[src/rtl/multicycle_ctrl.sv]
// Moore sequencer for the shared-memory multicycle MIPS datapath, with memory wait/timeout handling.
// Optional performance counters are enabled by defining MULTICYCLE_CTRL_PERF_EN.
module multicycle_ctrl #(
    parameter int MEM_TIMEOUT = 16
`ifdef MULTICYCLE_CTRL_PERF_EN
    , parameter int PERF_W = 32
`endif
) (
    input  logic       clk,
    input  logic       reset,
    input  logic [5:0] opcode,
    input  logic [5:0] funct,
    input  logic       zero,
    input  logic       mem_ready,
    output logic       mem_read,
    output logic       mem_write,
    output logic       iord,
    output logic       ir_write,
    output logic       pc_write,
    output logic [1:0] pc_src,
    output logic       alu_src_a,
    output logic [1:0] alu_src_b,
    output logic [1:0] alu_op,
    output logic       reg_dst,
    output logic       mem_to_reg,
    output logic       reg_write,
    output logic       instr_retired,
    output logic       illegal,
    output logic       bus_error,
    output logic [3:0] state
`ifdef MULTICYCLE_CTRL_PERF_EN
    , output logic [PERF_W-1:0] perf_cycles,
    output logic [PERF_W-1:0] perf_retired
`endif
);

    typedef enum logic [3:0] {
        FETCH  = 4'd0,  DECODE = 4'd1,  MEMADR = 4'd2,  MEMRD  = 4'd3,
        MEMWB  = 4'd4,  MEMWR  = 4'd5,  EXEC   = 4'd6,  ALUWB  = 4'd7,
        BRANCH = 4'd8,  ADDIEX = 4'd9,  ADDIWB = 4'd10, JUMP   = 4'd11
    } state_t;

    localparam logic [5:0] OP_RTYPE = 6'b000000;
    localparam logic [5:0] OP_LW    = 6'b100011;
    localparam logic [5:0] OP_SW    = 6'b101011;
    localparam logic [5:0] OP_BEQ   = 6'b000100;
    localparam logic [5:0] OP_ADDI  = 6'b001000;
    localparam logic [5:0] OP_J     = 6'b000010;

    localparam int CW      = (MEM_TIMEOUT > 1) ? $clog2(MEM_TIMEOUT) : 1;
    localparam int TO_LAST = (MEM_TIMEOUT > 0) ? MEM_TIMEOUT - 1 : 0;

    state_t        cur;
    logic [CW-1:0] wait_cnt;
    logic          waiting;
    logic          timeout;
    logic          legal_op;

    // funct only matters to the ALU decoder downstream of alu_op=10
    logic unused_funct;
    assign unused_funct = ^funct;

    always_comb begin
        waiting  = ((cur == FETCH) || (cur == MEMRD) || (cur == MEMWR)) && !mem_ready;
        timeout  = (MEM_TIMEOUT > 0) && waiting && (wait_cnt == CW'(TO_LAST));
        legal_op = (opcode == OP_LW) || (opcode == OP_SW) || (opcode == OP_RTYPE) ||
                   (opcode == OP_BEQ) || (opcode == OP_ADDI) || (opcode == OP_J);
    end

    always_ff @(posedge clk) begin
        if (reset) begin
            cur      <= FETCH;
            wait_cnt <= '0;
        end else begin
            wait_cnt <= (waiting && !timeout) ? wait_cnt + 1'b1 : '0;
            case (cur)
                FETCH:   cur <= mem_ready ? DECODE : FETCH;
                DECODE: begin
                    case (opcode)
                        OP_LW, OP_SW: cur <= MEMADR;
                        OP_RTYPE:     cur <= EXEC;
                        OP_BEQ:       cur <= BRANCH;
                        OP_ADDI:      cur <= ADDIEX;
                        OP_J:         cur <= JUMP;
                        default:      cur <= FETCH;
                    endcase
                end
                MEMADR:  cur <= (opcode == OP_SW) ? MEMWR : MEMRD;
                MEMRD:   cur <= mem_ready ? MEMWB : (timeout ? FETCH : MEMRD);
                MEMWR:   cur <= (mem_ready || timeout) ? FETCH : MEMWR;
                EXEC:    cur <= ALUWB;
                ADDIEX:  cur <= ADDIWB;
                default: cur <= FETCH;
            endcase
        end
    end

    // Outputs decode the current state; everything is forced low while reset is held
    always_comb begin
        mem_read      = 1'b0;
        mem_write     = 1'b0;
        iord          = 1'b0;
        ir_write      = 1'b0;
        pc_write      = 1'b0;
        pc_src        = 2'b00;
        alu_src_a     = 1'b0;
        alu_src_b     = 2'b00;
        alu_op        = 2'b00;
        reg_dst       = 1'b0;
        mem_to_reg    = 1'b0;
        reg_write     = 1'b0;
        instr_retired = 1'b0;
        illegal       = 1'b0;
        bus_error     = 1'b0;
        state         = reset ? 4'd0 : cur;
        if (!reset) begin
            case (cur)
                FETCH: begin
                    mem_read  = 1'b1;
                    alu_src_b = 2'b01;
                    ir_write  = mem_ready;
                    pc_write  = mem_ready;
                    bus_error = timeout;
                end
                DECODE: begin
                    alu_src_b = 2'b11;
                    illegal   = !legal_op;
                end
                MEMADR: begin
                    alu_src_a = 1'b1;
                    alu_src_b = 2'b10;
                end
                MEMRD: begin
                    mem_read  = 1'b1;
                    iord      = 1'b1;
                    bus_error = timeout;
                end
                MEMWB: begin
                    reg_write     = 1'b1;
                    mem_to_reg    = 1'b1;
                    instr_retired = 1'b1;
                end
                MEMWR: begin
                    mem_write     = 1'b1;
                    iord          = 1'b1;
                    instr_retired = mem_ready;
                    bus_error     = timeout;
                end
                EXEC: begin
                    alu_src_a = 1'b1;
                    alu_op    = 2'b10;
                end
                ALUWB: begin
                    reg_write     = 1'b1;
                    reg_dst       = 1'b1;
                    instr_retired = 1'b1;
                end
                BRANCH: begin
                    alu_src_a     = 1'b1;
                    alu_op        = 2'b01;
                    pc_src        = 2'b01;
                    pc_write      = zero;
                    instr_retired = 1'b1;
                end
                ADDIEX: begin
                    alu_src_a = 1'b1;
                    alu_src_b = 2'b10;
                end
                ADDIWB: begin
                    reg_write     = 1'b1;
                    instr_retired = 1'b1;
                end
                JUMP: begin
                    pc_src        = 2'b10;
                    pc_write      = 1'b1;
                    instr_retired = 1'b1;
                end
                default: ;
            endcase
        end
    end

`ifdef MULTICYCLE_CTRL_PERF_EN
    always_ff @(posedge clk) begin
        if (reset) begin
            perf_cycles  <= '0;
            perf_retired <= '0;
        end else begin
            perf_cycles  <= perf_cycles + 1'b1;
            perf_retired <= perf_retired + PERF_W'(instr_retired);
        end
    end
`endif

endmodule

[config.mk]
export PLATFORM = ihp-sg13g2
export DESIGN_NAME = multicycle_ctrl
export DESIGN_NICKNAME = d
export VERILOG_FILES = /design/src/rtl/multicycle_ctrl.sv
export SDC_FILE = /design/constraint.sdc
export NUM_CORES = 1
export LEC_CHECK = 0
export BUFFER_PORTS_ARGS = -buffer_cell sg13g2_buf_2
export CORE_AREA = 24 24 87 90
export CTS_CLUSTER_DIAMETER = 40
export DETAILED_ROUTE_END_ITERATION = 8
export DIE_AREA = 0 0 111 114
export PLACE_DENSITY = 0.72
export RECOVER_POWER = 50
export SLEW_MARGIN = 20
export SYNTH_ARGS = -nofsm -noshare
export SYNTH_HDL_FRONTEND = slang
export SYNTH_SLANG_ARGS = --single-unit
[constraint.sdc]
create_clock -name clk -period 1.2 [get_ports clk]
set_input_delay 0.06 -clock clk [delete_from_list [all_inputs] [get_ports clk]]
set_output_delay 0.06 -clock clk [all_outputs]
set_load 0.03 [all_outputs]
== Yosys cells after proc, flatten, opt, wreduce, memory -nomap -nowiden ==
Index checks and enable logic that the tools add are counted.

* Memory bits (writable): 0
* ROM bits: 0
* Register bits: 8
* Logic and storage cells: 84
* Memories kept: 0
* Bits in latches: 0
* Output and inout port bits: 22
* Input port bits: 16

* Equal/unequal tests: 17
* Add/subtract/negate cells: 1
* Multiply operators: 0
* Divide/modulo/power cells: 0
* Mux-type cells: 38
* Bitwise operators: 1
* Reduce and logical (&&, ||, !) cells: 25
* Order comparisons: 0
* Shift-type cells: 0

{| class="wikitable"
|+ Operators with widths
! operator !! number
|-
| 4-bit case mux with 7 select lines || 1
|-
| 1-bit 2-to-1 mux || 23
|-
| 4-bit equality test, second input constant || 5
|-
| 4-bit case mux with 5 select lines || 1
|-
| 4-bit by 3-bit equality test with 1-bit output, second input constant || 4
|-
| 6-bit equality test, second input constant || 2
|-
| 2-bit OR reduction || 5
|-
| 3-bit 2-to-1 mux || 3
|-
| 4-bit by 2-bit equality test with 1-bit output, second input constant || 2
|-
| 1-bit logical OR || 8
|-
| 2-bit 2-to-1 mux || 4
|-
| 2-bit case mux with 2 select lines || 2
|-
| 6-bit by 2-bit equality test with 1-bit output, second input constant || 1
|-
| 6-bit by 3-bit equality test with 1-bit output, second input constant || 1
|-
| 6-bit by 4-bit equality test with 1-bit output, second input constant || 1
|-
| 6-bit zero test || 1
|-
| 2-bit case mux with 3 select lines || 1
|-
| 3-bit OR reduction || 2
|-
| 5-bit OR reduction || 1
|-
| 4-bit by 1-bit adder with 4-bit output, second input constant || 1
|-
| 4-bit by 1-bit equality test with 1-bit output, second input constant || 1
|-
| 4-bit zero test || 1
|-
| 4-bit 2-to-1 mux || 1
|-
| 4-bit OR reduction || 1
|-
| 5 further kinds || 9
|}

== Longest topological paths before layout ==
Gate-level depths: netlist of run 1.

* Depth in word-level cells: 9
* Gate-level depth with buffers: 5
* Depth with buffers taken out: 4

== Least setup slack after synthesis of run 1 ==
OpenSTA, ideal clock, no wires.

* Path kind: flip-flop to output port
* Start point: register cur[1]
* End point: output pc_src[0]
* Required time: 1.140 ns
* Cell stages (with the launch flop): 5
* Arrival: 1.107 ns
* Slack: 0.033 ns
* Path buffers: 3
* Cells stage by stage: dfrbpq_1 -> buf_8 -> buf_2 -> nor4_1 -> buf_1

* Word-level cells in the longest chain between the ends: 3
* Elaborated cells between the ends (all ways): 4
* Those cells by class: 2 x eq/ne; 2 x mux

{| class="wikitable"
|+ Ends and longest elaborated chain
! element !! line !! text
|-
| start, declared || 53 || <nowiki>state_t cur;</nowiki>
|-
| start signal, assigned || 77 || <nowiki>FETCH: cur <= mem_ready ? DECODE : FETCH;</nowiki>
|-
| start signal, assigned || 88 || <nowiki>MEMADR: cur <= (opcode == OP_SW) ? MEMWR : MEMRD;</nowiki>
|-
| start signal, assigned || 89 || <nowiki>MEMRD: cur <= mem_ready ? MEMWB : (timeout ? FETCH : MEMRD);</nowiki>
|-
| 4-bit equality test || 117 || <nowiki>case (cur)</nowiki>
|-
| 2-bit case mux with 2 select lines (*) || 117 ||
|-
| 2-bit 2-to-1 mux (*) || 116 || <nowiki>if (!reset) begin</nowiki>
|-
| end, declared || 20 || <nowiki>output logic [1:0] pc_src,</nowiki>
|}

Mark *: on every way between the ends. The rest lies on a longest branch, timed or not.

== Final worst setup path of run 1 ==
* Start point: register cur[3]
* End point: output pc_write

* Word-level cells in the longest chain between the ends: 3
* Elaborated cells between the ends (all ways): 5
* Those cells by class: 2 x eq/ne; 2 x mux; 1 x reduce/logical

{| class="wikitable"
|+ Ends and longest elaborated chain
! element !! line !! text
|-
| 4-bit equality test or 4-bit zero test (tied branches) || 117 ||
|-
| 1-bit case mux with 3 select lines (*) || 117 ||
|-
| 1-bit 2-to-1 mux (*) || 116 ||
|-
| end, declared || 19 || <nowiki>output logic pc_write,</nowiki>
|}

Marks and branches as above.

==> impl_metrics.toml, run 1 <==
[run_status]
outcome = "completed"

[routing]
wl_per_cell_um = 22.7
wl_um = 3580
antenna_left = 0
via_per_inst = 6.08
drt_first_pass_iters = 4
drc = 0
route.vias.total = 960
drt_iter0_markers = 144

[clock_tree]
postCtsHoldBufs = 0
ctsRootBufferMaster = "buf_2"
clock_latency_ns = 0.15
cts_buffers = 3
cts_tree = "built"
cts_num_sinks = 8
path_clk_slew_ns = 0.04
postCtsSetupBuffers = 0
cts_buffer_depth = 2
post_cts_resized = 0
h-tree-depth = 1

[grt]
grt_pass1_wl_um = 5820
grt_util_all_layers_pct = 4.09
grt_max_degree = 9
grt_pass1_vias = 948
grt_overflow = 0
grt_antenna_before_repair = 0

[critical_path]
worstRegToRegCells = 5
r2r_start = "cur[2]$_SDFF_PP0_"
worstSetupStartpointType = "register"
worst-setup-path-type = "reg2out"
regToRegSetupSlack_ns = 0.26
endpoint = "pc_write"
arrival_ns = 1.03
end_kind = "primary output"
cp-startpoint = "cur[3]$_SDFF_PP0_"
critPathRequiredTime_ns = 1.14
cp_max_fo = 8
r2r-end = "wait_cnt[3]$_SDFF_PP0_"

[timing]
final_max_slew_viol_count = 0
skew_ns = 0.000152
relSlewSlack_pct = 92.7
tightest_slew_ns = 0.183
worst_slack_ns = 0.108
fmax_ghz = 0.916
post-route-min-period_ns = 1.09
fin_crit_sh_pct = 91.0
rsz0062_at_grt = "no"
fin_setup_tns_ns = 0
finalSetupViolations = 0
hold_viol = 0
fanout_violations = 0

[floorplan]
dieWidth_um = 111
fp.dieH_um = 114
start_util_pct = 38.8
die-area_sq_um = 12700
coreArea_sq_um = 3800
fp-row-count = 16
io_pins = 38
n_tap_cell = 0

[finish]
multi_input_area_sq_um = 965
area_growth_pct = 22.0
design_area_sq_um = 1800
stdcell_count = 158
antenna_cells = 0
drive_above_1_share_pct = 24.7
nets = 176
fillers = 244
postLayoutCoreUtil_pct = 47.4
seq_area_sq_um = 396

[yosys]
yosys-top-cells-area = "dfrbpq_1 27%, nor2_1 8.4%, a21oi_1 8.0%"
syn_inst = 116
synth-seq-area-share_pct = 26.5
synth_top_area_share_pct = 26.5
ys_ff_latch = 8
synth_area_sq_um = 1480
synth.distinct_cells = 33
avgSynthCellArea_sq_um = 12.7
synth-warning-count = 1
synth_top_area_cell = "dfrbpq_1"

[power]
ir_worst_vdd_mv = 1.39
p_leak_uw = 0.131
powerDensity_nw_per_um2 = 332

[place]
numPortBuffers = 31
pre_cts_slack_ns = 0.228
hpwl_um = 3010
post_dp_cell_area_sq_um = 1770
gp_congestion = 0.559
place_inst = 155

[hold_path]
holdCritStartpoint = "opcode[4]"
min_path_type = "in2reg"

[job]
maxCapViolCount = 0
-- cell usage after synthesis, drive strengths merged --
cell     n
a21o     1
nor2    18
buf      8
nand2b   4
nor2b    6
and2     1
nor4     7
nand3    3
o21ai    5
or3      2
or2      4
dfrbpq   8
and3     1
tiehi    1
nand2    7
a21oi   14
nor3     9
inv      3
a221oi   1
xnor2    2
mux2     3
xor2     3
nand4    3
a22oi    2
-- final cells by class --
cell class                 count  share of cell area (%)
timing repair buffer          40                    18.8
tie                            8                    3.22
inverter                       3                   0.906
clock buffer                   3                    1.51
sequential                     8                    22.0
multi-input combinational     96                    53.6
-- through the flow --
step,power [uW],hold slack (ns)
3_3_place_gp,497,0.301
4_1_cts,602,0.185
2_1_floorplan,461,0.203
6_report,597,0.200
5_1_grt,630,0.214
3_5_place_dp,501,0.305
-- flip-flops by register name, indices dropped and copies added, names as in the netlist --
signal / count
cur: 4
wait_cnt: 4
-- cells by family (layout without fill, tap and decap cells) --
| family | after synthesis | after routing | share of synthesized area (%) |
|---|---|---|---|
| and+or+nand+nor | 65 | 65 | 41.2 |
| other | 1 | 8 | 0.491 |
| muxes | 3 | 3 | 3.69 |
| AOI/OAI and AO/OA | 23 | 23 | 15.4 |
| buffers and inverters | 11 | 46 | 7.86 |
| DFF | 8 | 8 | 26.5 |
| xor gates and xnor gates | 5 | 5 | 4.91 |
-- metal layers --
| metal | global-route usage (%) | part of all wire [%] | vias to the layer above | routed length [um] |
|---|---|---|---|---|
| Metal4 | 0 | 3.2 | 0 | 116 |
| Metal3 | 6.39 | 45 | 29 | 1630 |
| Metal2 | 10.5 | 51 | 445 | 1840 |
| Metal5 | 0 | 0 | - | 0 |
| Metal1 | - | - | 486 | - |
-- power breakdown --
group          internal (uW)  total, uW  switching, uW
Clock                   49.3        101           51.3
Sequential               369        377           7.87
Combinational           45.2        119           74.2
Total                    464        597            133
-- critical path, cell delays in order (launching register included) --
cell,delay [ns]
dfrbpq_1,0.27
buf_1,0.19
mux2_1,0.20
nor2_1,0.08
buf_2,0.14
-- cell usage in the layout, fill, tap and decap left out, drive strengths merged, types with 2 or more instances in the layout --
cell | synthesis | routed
or3 | 2 | 2
nor2b | 6 | 6
xor2 | 3 | 3
mux2 | 3 | 3
nand4 | 3 | 3
inv | 3 | 3
nand2b | 4 | 4
xnor2 | 2 | 2
a21oi | 14 | 14
nor3 | 9 | 9
nand3 | 3 | 3
tiehi | 1 | 8
a22oi | 2 | 2
nand2 | 7 | 7
o21ai | 5 | 5
or2 | 4 | 4
buf | 8 | 43
nor4 | 7 | 7
dfrbpq | 8 | 8
nor2 | 18 | 18
-- worst min-delay path by stage --
stage	to	slack [ns]	cells after the start
after floorplan	state[0]	0.20	1
after global placement	wait_cnt[0]$_SDFF_PP0_	0.30	1
after detailed placement	wait_cnt[0]$_SDFF_PP0_	0.30	1
after CTS	cur[3]$_SDFF_PP0_	0.19	4
after global routing	cur[3]$_SDFF_PP0_	0.21	4
final	cur[3]$_SDFF_PP0_	0.20	4
Note: power is estimated with default switching activity, not from simulation.
==> run 2, diff against run 1 <==
- PLACE_DENSITY: 0.72 -> 0.61
==> run 2 against run 1 <==
Effect of this change: maximum frequency rose by 0.56%; sequential power is essentially flat; die area did not move; cell area decreased by 0.50%; first-iteration DRC count is 50% lower.
==> impl_metrics.toml, run 2 (same netlist as run 1, synthesis figures left out) <==
[timing]
worst_slack_ns = 0.115
post-route-min-period_ns = 1.09
fin_setup_tns_ns = 0
skew_ns = 0.000194
finalSetupViolations = 0
tightest_slew_ns = 0.191
rsz0062_at_grt = "no"
relSlewSlack_pct = 92.4
fmax_ghz = 0.921
hold_viol = 0
final_max_slew_viol_count = 0
fanout_violations = 0
fin_crit_sh_pct = 90.5

[critical_path]
cpPeakStageDelay_ns = 0.23
worst-setup-path-type = "reg2out"
worstPathCellList = "inv_1 -> nand2_1 -> nor4_1 -> buf_2"
cp_num_buf_inv = 2
critPathSlowestCell = "dfrbpq_1"
worstSetupStartpointType = "register"
critPathRequiredTime_ns = 1.14
arrival_ns = 1.03
cpLargestDelayFamily = "simple AND/OR/NAND/NOR gates"
cp_max_fo = 6
end_kind = "primary output"

[grt]
grt_pass1_wl_um = 5890
grt_pass1_vias = 976
grt_max_degree = 9
grt_antenna_before_repair = 0
grt_overflow = 0
grt_util_all_layers_pct = 4.05

[power]
power_frac_seq_pct = 62.5
p_comb_share_pct = 20.4
p_int_uw = 463
p_leak_uw = 0.128
switching_share_pct = 22.7
clockPowerShare_pct = 17.1
powerDensity_nw_per_um2 = 334
ir_worst_vdd_mv = 3.62
switchingPower_uw = 136

[finish]
multi_input_area_sq_um = 965
drive_above_1_share_pct = 24.8
nets = 175
final_cell_mix = "30 x buf_2, 16 x nor2_1, 13 x a21oi_1"
area_growth_pct = 21.4
seq_area_sq_um = 392
reg.largest.list = "cur: 4 flops, wait_cnt: 4 flops"
fillers = 262
final_common_cell = "buf_2"
antenna_cells = 0

[hold_path]
min_path_type = "in2reg"

[clock_tree]
cts_num_sinks = 8
cts_buffers = 3
ctsRootBufferMaster = "buf_2"
cts_tree = "built"
cts_buffer_depth = 2
h-tree-depth = 1
path_clk_slew_ns = 0.05
clock_latency_ns = 0.15

[routing]
wl_um = 3630
wl_per_cell_um = 23.1
drt_first_pass_iters = 4
drt_iter0_markers = 72
drc = 0
via_per_inst = 5.74
route.vias.total = 901
antenna_left = 0

[place]
gp_congestion = 0.529
pre_cts_slack_ns = 0.169
numPortBuffers = 31
hpwl_um = 2990

[floorplan]
die-area_sq_um = 12700
io_pins = 38
dieWidth_um = 111
start_util_pct = 38.8
n_tap_cell = 0
fp-row-count = 16
coreArea_sq_um = 3800
fp.dieH_um = 114

[run_status]
outcome = "completed"

[job]
maxCapViolCount = 0
## run 2: final timing paths
check / startpoint / endpoint / slack, ns / cells past startpoint
max: cur[2]$_SDFF_PP0_ / alu_op[0] / 0.11 / 4
min: opcode[4] / cur[3]$_SDFF_PP0_ / 0.20 / 4
max reg2reg: cur[1]$_SDFF_PP0_ / cur[2]$_SDFF_PP0_ / 0.22 / 5
min reg2reg: wait_cnt[0]$_SDFF_PP0_ / wait_cnt[0]$_SDFF_PP0_ / 0.33 / 1
## run 2: area by class of cell
| class | count | share of cell area, % |
|---|---|---|
| clock buffers | 3 | 1.52 |
| inverters | 3 | 1.01 |
| multi-input cells | 96 | 53.8 |
| flip-flops and latches | 8 | 21.9 |
| tie cells | 8 | 3.24 |
| repair buffers | 39 | 18.5 |
## run 2: per-stage QoR
step,util (%),hold WS [ns],std cells,cell area [sq um],total power [uW]
after global placement,46.3,0.300,153,1760,497
after detailed placement,46.3,0.315,153,1760,500
after CTS,47.2,0.199,157,1790,604
after floorplan,-,0.203,123,1530,461
final,47.1,0.205,157,1790,599
after global routing,47.1,0.233,157,1790,630
## run 2: worst reg2reg max path, stage delays in order, from the launching register on
cell and delay (ns):
dfrbpq_1 0.22, nand2b_2 0.18, buf_1 0.13, a21oi_1 0.11, o21ai_1 0.11, a21oi_1 0.10
## run 2: power by group through the flow
stage	Clock [uW]	Sequential [uW]	Combinational, uW
2_1_floorplan	0	376	84.8
3_3_place_gp	0	379	118
3_5_place_dp	0	379	120
4_1_cts	108	374	122
5_1_grt	121	374	135
6_report	103	375	122
## run 2: what timing repair did
action                     4_1_cts  5_1_grt
hold buffers                     0        0
setup endpoints to repair        1        3
pin swaps                        1        0
resized for setup                0        4
setup buffers                    1        0
## run 2: layer usage
layer	routed length (um)	GRT usage (%)	up-vias
Metal1	-	-	485
Metal3	1630	6.48	6
Metal4	11	0	0
Metal5	0	0	-
Metal2	1980	10.2	410
==> run 3, diff against run 2 <==
- BUFFER_PORTS_ARGS: -buffer_cell sg13g2_buf_2 -> -buffer_cell sg13g2_buf_4
- CORE_AREA: 24 24 87 90 -> default
- CORE_MARGIN: default -> 24
- CORE_UTILIZATION: default -> 23
- DIE_AREA: 0 0 111 114 -> default
- PLACE_DENSITY: 0.61 -> 0.4
==> run 3 against run 2 <==
Effect of this change: clock power up 43%; maximum frequency decreased by 0.15%; critical endpoint is now pc_write; cell area is 11% higher; routed wire length up 9.2%; via count is 2.3% higher; power rose by 10%; clock skew rose by 0.00065 ns; count of clock-buffer cells in the layout unchanged; sequential power hardly changed; critical path depth is the same; register-to-register slack gained 0.02 ns.
==> impl_metrics.toml, run 3 (same netlist as run 1, synthesis figures left out) <==
[clock_tree]
cts_num_sinks = 8
cts_buffer_depth = 2
h-tree-depth = 1
path_clk_slew_ns = 0.03
ctsRootBufferMaster = "buf_4"
cts_buffers = 3
clock_latency_ns = 0.16
cts_tree = "built"

[place]
numPortBuffers = 31
hpwl_um = 3360
post_dp_cell_area_sq_um = 1950
gp_congestion = 0.505
place_inst = 155

[routing]
drc = 0
antenna_left = 0
wl_per_cell_um = 24.6
drt_first_pass_iters = 4
via_per_inst = 5.73
route.vias.total = 922
drt_iter0_markers = 57
wl_um = 3960

[timing]
skew_ns = 0.000846
fin_setup_tns_ns = 0
rsz0062_at_grt = "no"
fmax_ghz = 0.920
hold_viol = 0
finalSetupViolations = 0
fanout_violations = 0
final_max_slew_viol_count = 0
tightest_slew_ns = 0.183
post-route-min-period_ns = 1.09
relSlewSlack_pct = 92.7
fin_crit_sh_pct = 90.6

[floorplan]
die-area_sq_um = 16400
start_util_pct = 24.5
n_tap_cell = 0
dieWidth_um = 128
fp-row-count = 20
io_pins = 38
coreArea_sq_um = 6020
fp.dieH_um = 128

[finish]
antenna_cells = 0
area_growth_pct = 34.5
final_cell_mix = "29 x buf_4, 17 x nor2_1, 16 x buf_1"
design_area_sq_um = 1990
nets = 179
drive_above_1_share_pct = 25.5
stdcell_count = 161
reg.largest.list = "cur: 4 flops, wait_cnt: 4 flops"
final_common_cell = "buf_4"

[critical_path]
worstSetupStartpointType = "register"
arrival_ns = 1.03
cp_max_fo = 8
end_kind = "primary output"
critPathRequiredTime_ns = 1.14
worst-setup-path-type = "reg2out"

[power]
powerDensity_nw_per_um2 = 333
power_frac_seq_pct = 57.2
p_comb_share_pct = 20.5
p_leak_uw = 0.258
ir_worst_vdd_mv = 2.58
switchingPower_uw = 141
switching_share_pct = 21.3
p_int_uw = 521
clockPowerShare_pct = 22.3

[grt]
grt_util_all_layers_pct = 3.49
grt_antenna_before_repair = 0
grt_pass1_vias = 1026
grt_overflow = 0
grt_pass1_wl_um = 6470
grt_max_degree = 9

[job]
maxCapViolCount = 0

[hold_path]
min_path_type = "in2reg"

[run_status]
outcome = "completed"
## run 3: changes by cell type in the layout (fill, tap and decap cells not counted), moves of 2 or more
cell	change
buf_1	+4
dfrbpq_2	+2
buf_2	-29
dfrbpq_1	-2
buf_4	+29
## run 3: layout make-up
type	instances	area [sq um]
clock buffer	3	43.5
fill	425	4040
inverter	3	18.1
multi-input combinational	96	969
sequential	8	396
tie	8	58.1
timing repair buffer	43	503
## run 3: timing repair
item                                    CTS  global route
setup buffers                             3             0
hold buffers                              0             0
hold endpoints to repair                  0             0
endpoints found under the setup margin    1             6
gates resized for setup                   0             6
## run 3: through the flow
stage	util, %	hold WS [ns]	setup WS [ns]	total power (uW)
after floorplan	-	0.203	0.0329	461
after global placement	32.3	0.306	0.139	517
after detailed placement	32.3	0.310	0.176	517
after CTS	33.4	0.179	0.0406	671
after global routing	33.0	0.204	0.00397	696
final	33.0	0.176	0.113	662
## run 3: final timing paths
path / from / end / slack, ns / cells past startpoint
setup / recovery: cur[3]$_SDFF_PP0_ / pc_write / 0.11 / 4
hold / removal: reset / wait_cnt[3]$_SDFF_PP0_ / 0.18 / 4
setup reg to reg: cur[1]$_SDFF_PP0_ / cur[1]$_SDFF_PP0_ / 0.24 / 5
hold reg to reg: wait_cnt[0]$_SDFF_PP0_ / wait_cnt[0]$_SDFF_PP0_ / 0.32 / 1
## run 3: power by group through the flow
stage	clock network (uW)	logic (uW)	registers, uW
CTS	154	140	377
finish	147	136	378
floorplan	0	84.8	376
global placement	0	136	381
detailed placement	0	136	381
global route	165	151	379
## run 3: metal layers
| layer | wire length (um) | GRT usage, % | vias up |
|---|---|---|---|
| Metal2 | 1950 | 8.00 | 425 |
| Metal4 | 2 | 0 | 0 |
| Metal1 | - | - | 495 |
| Metal5 | 0 | 0 | - |
| Metal3 | 2000 | 6.15 | 2 |
## run 3: worst max-delay path, stage by stage (launching register included)
cell	delay [ns]
dfrbpq_1	0.28
buf_1	0.21
mux2_1	0.20
nor2_1	0.06
buf_4	0.12
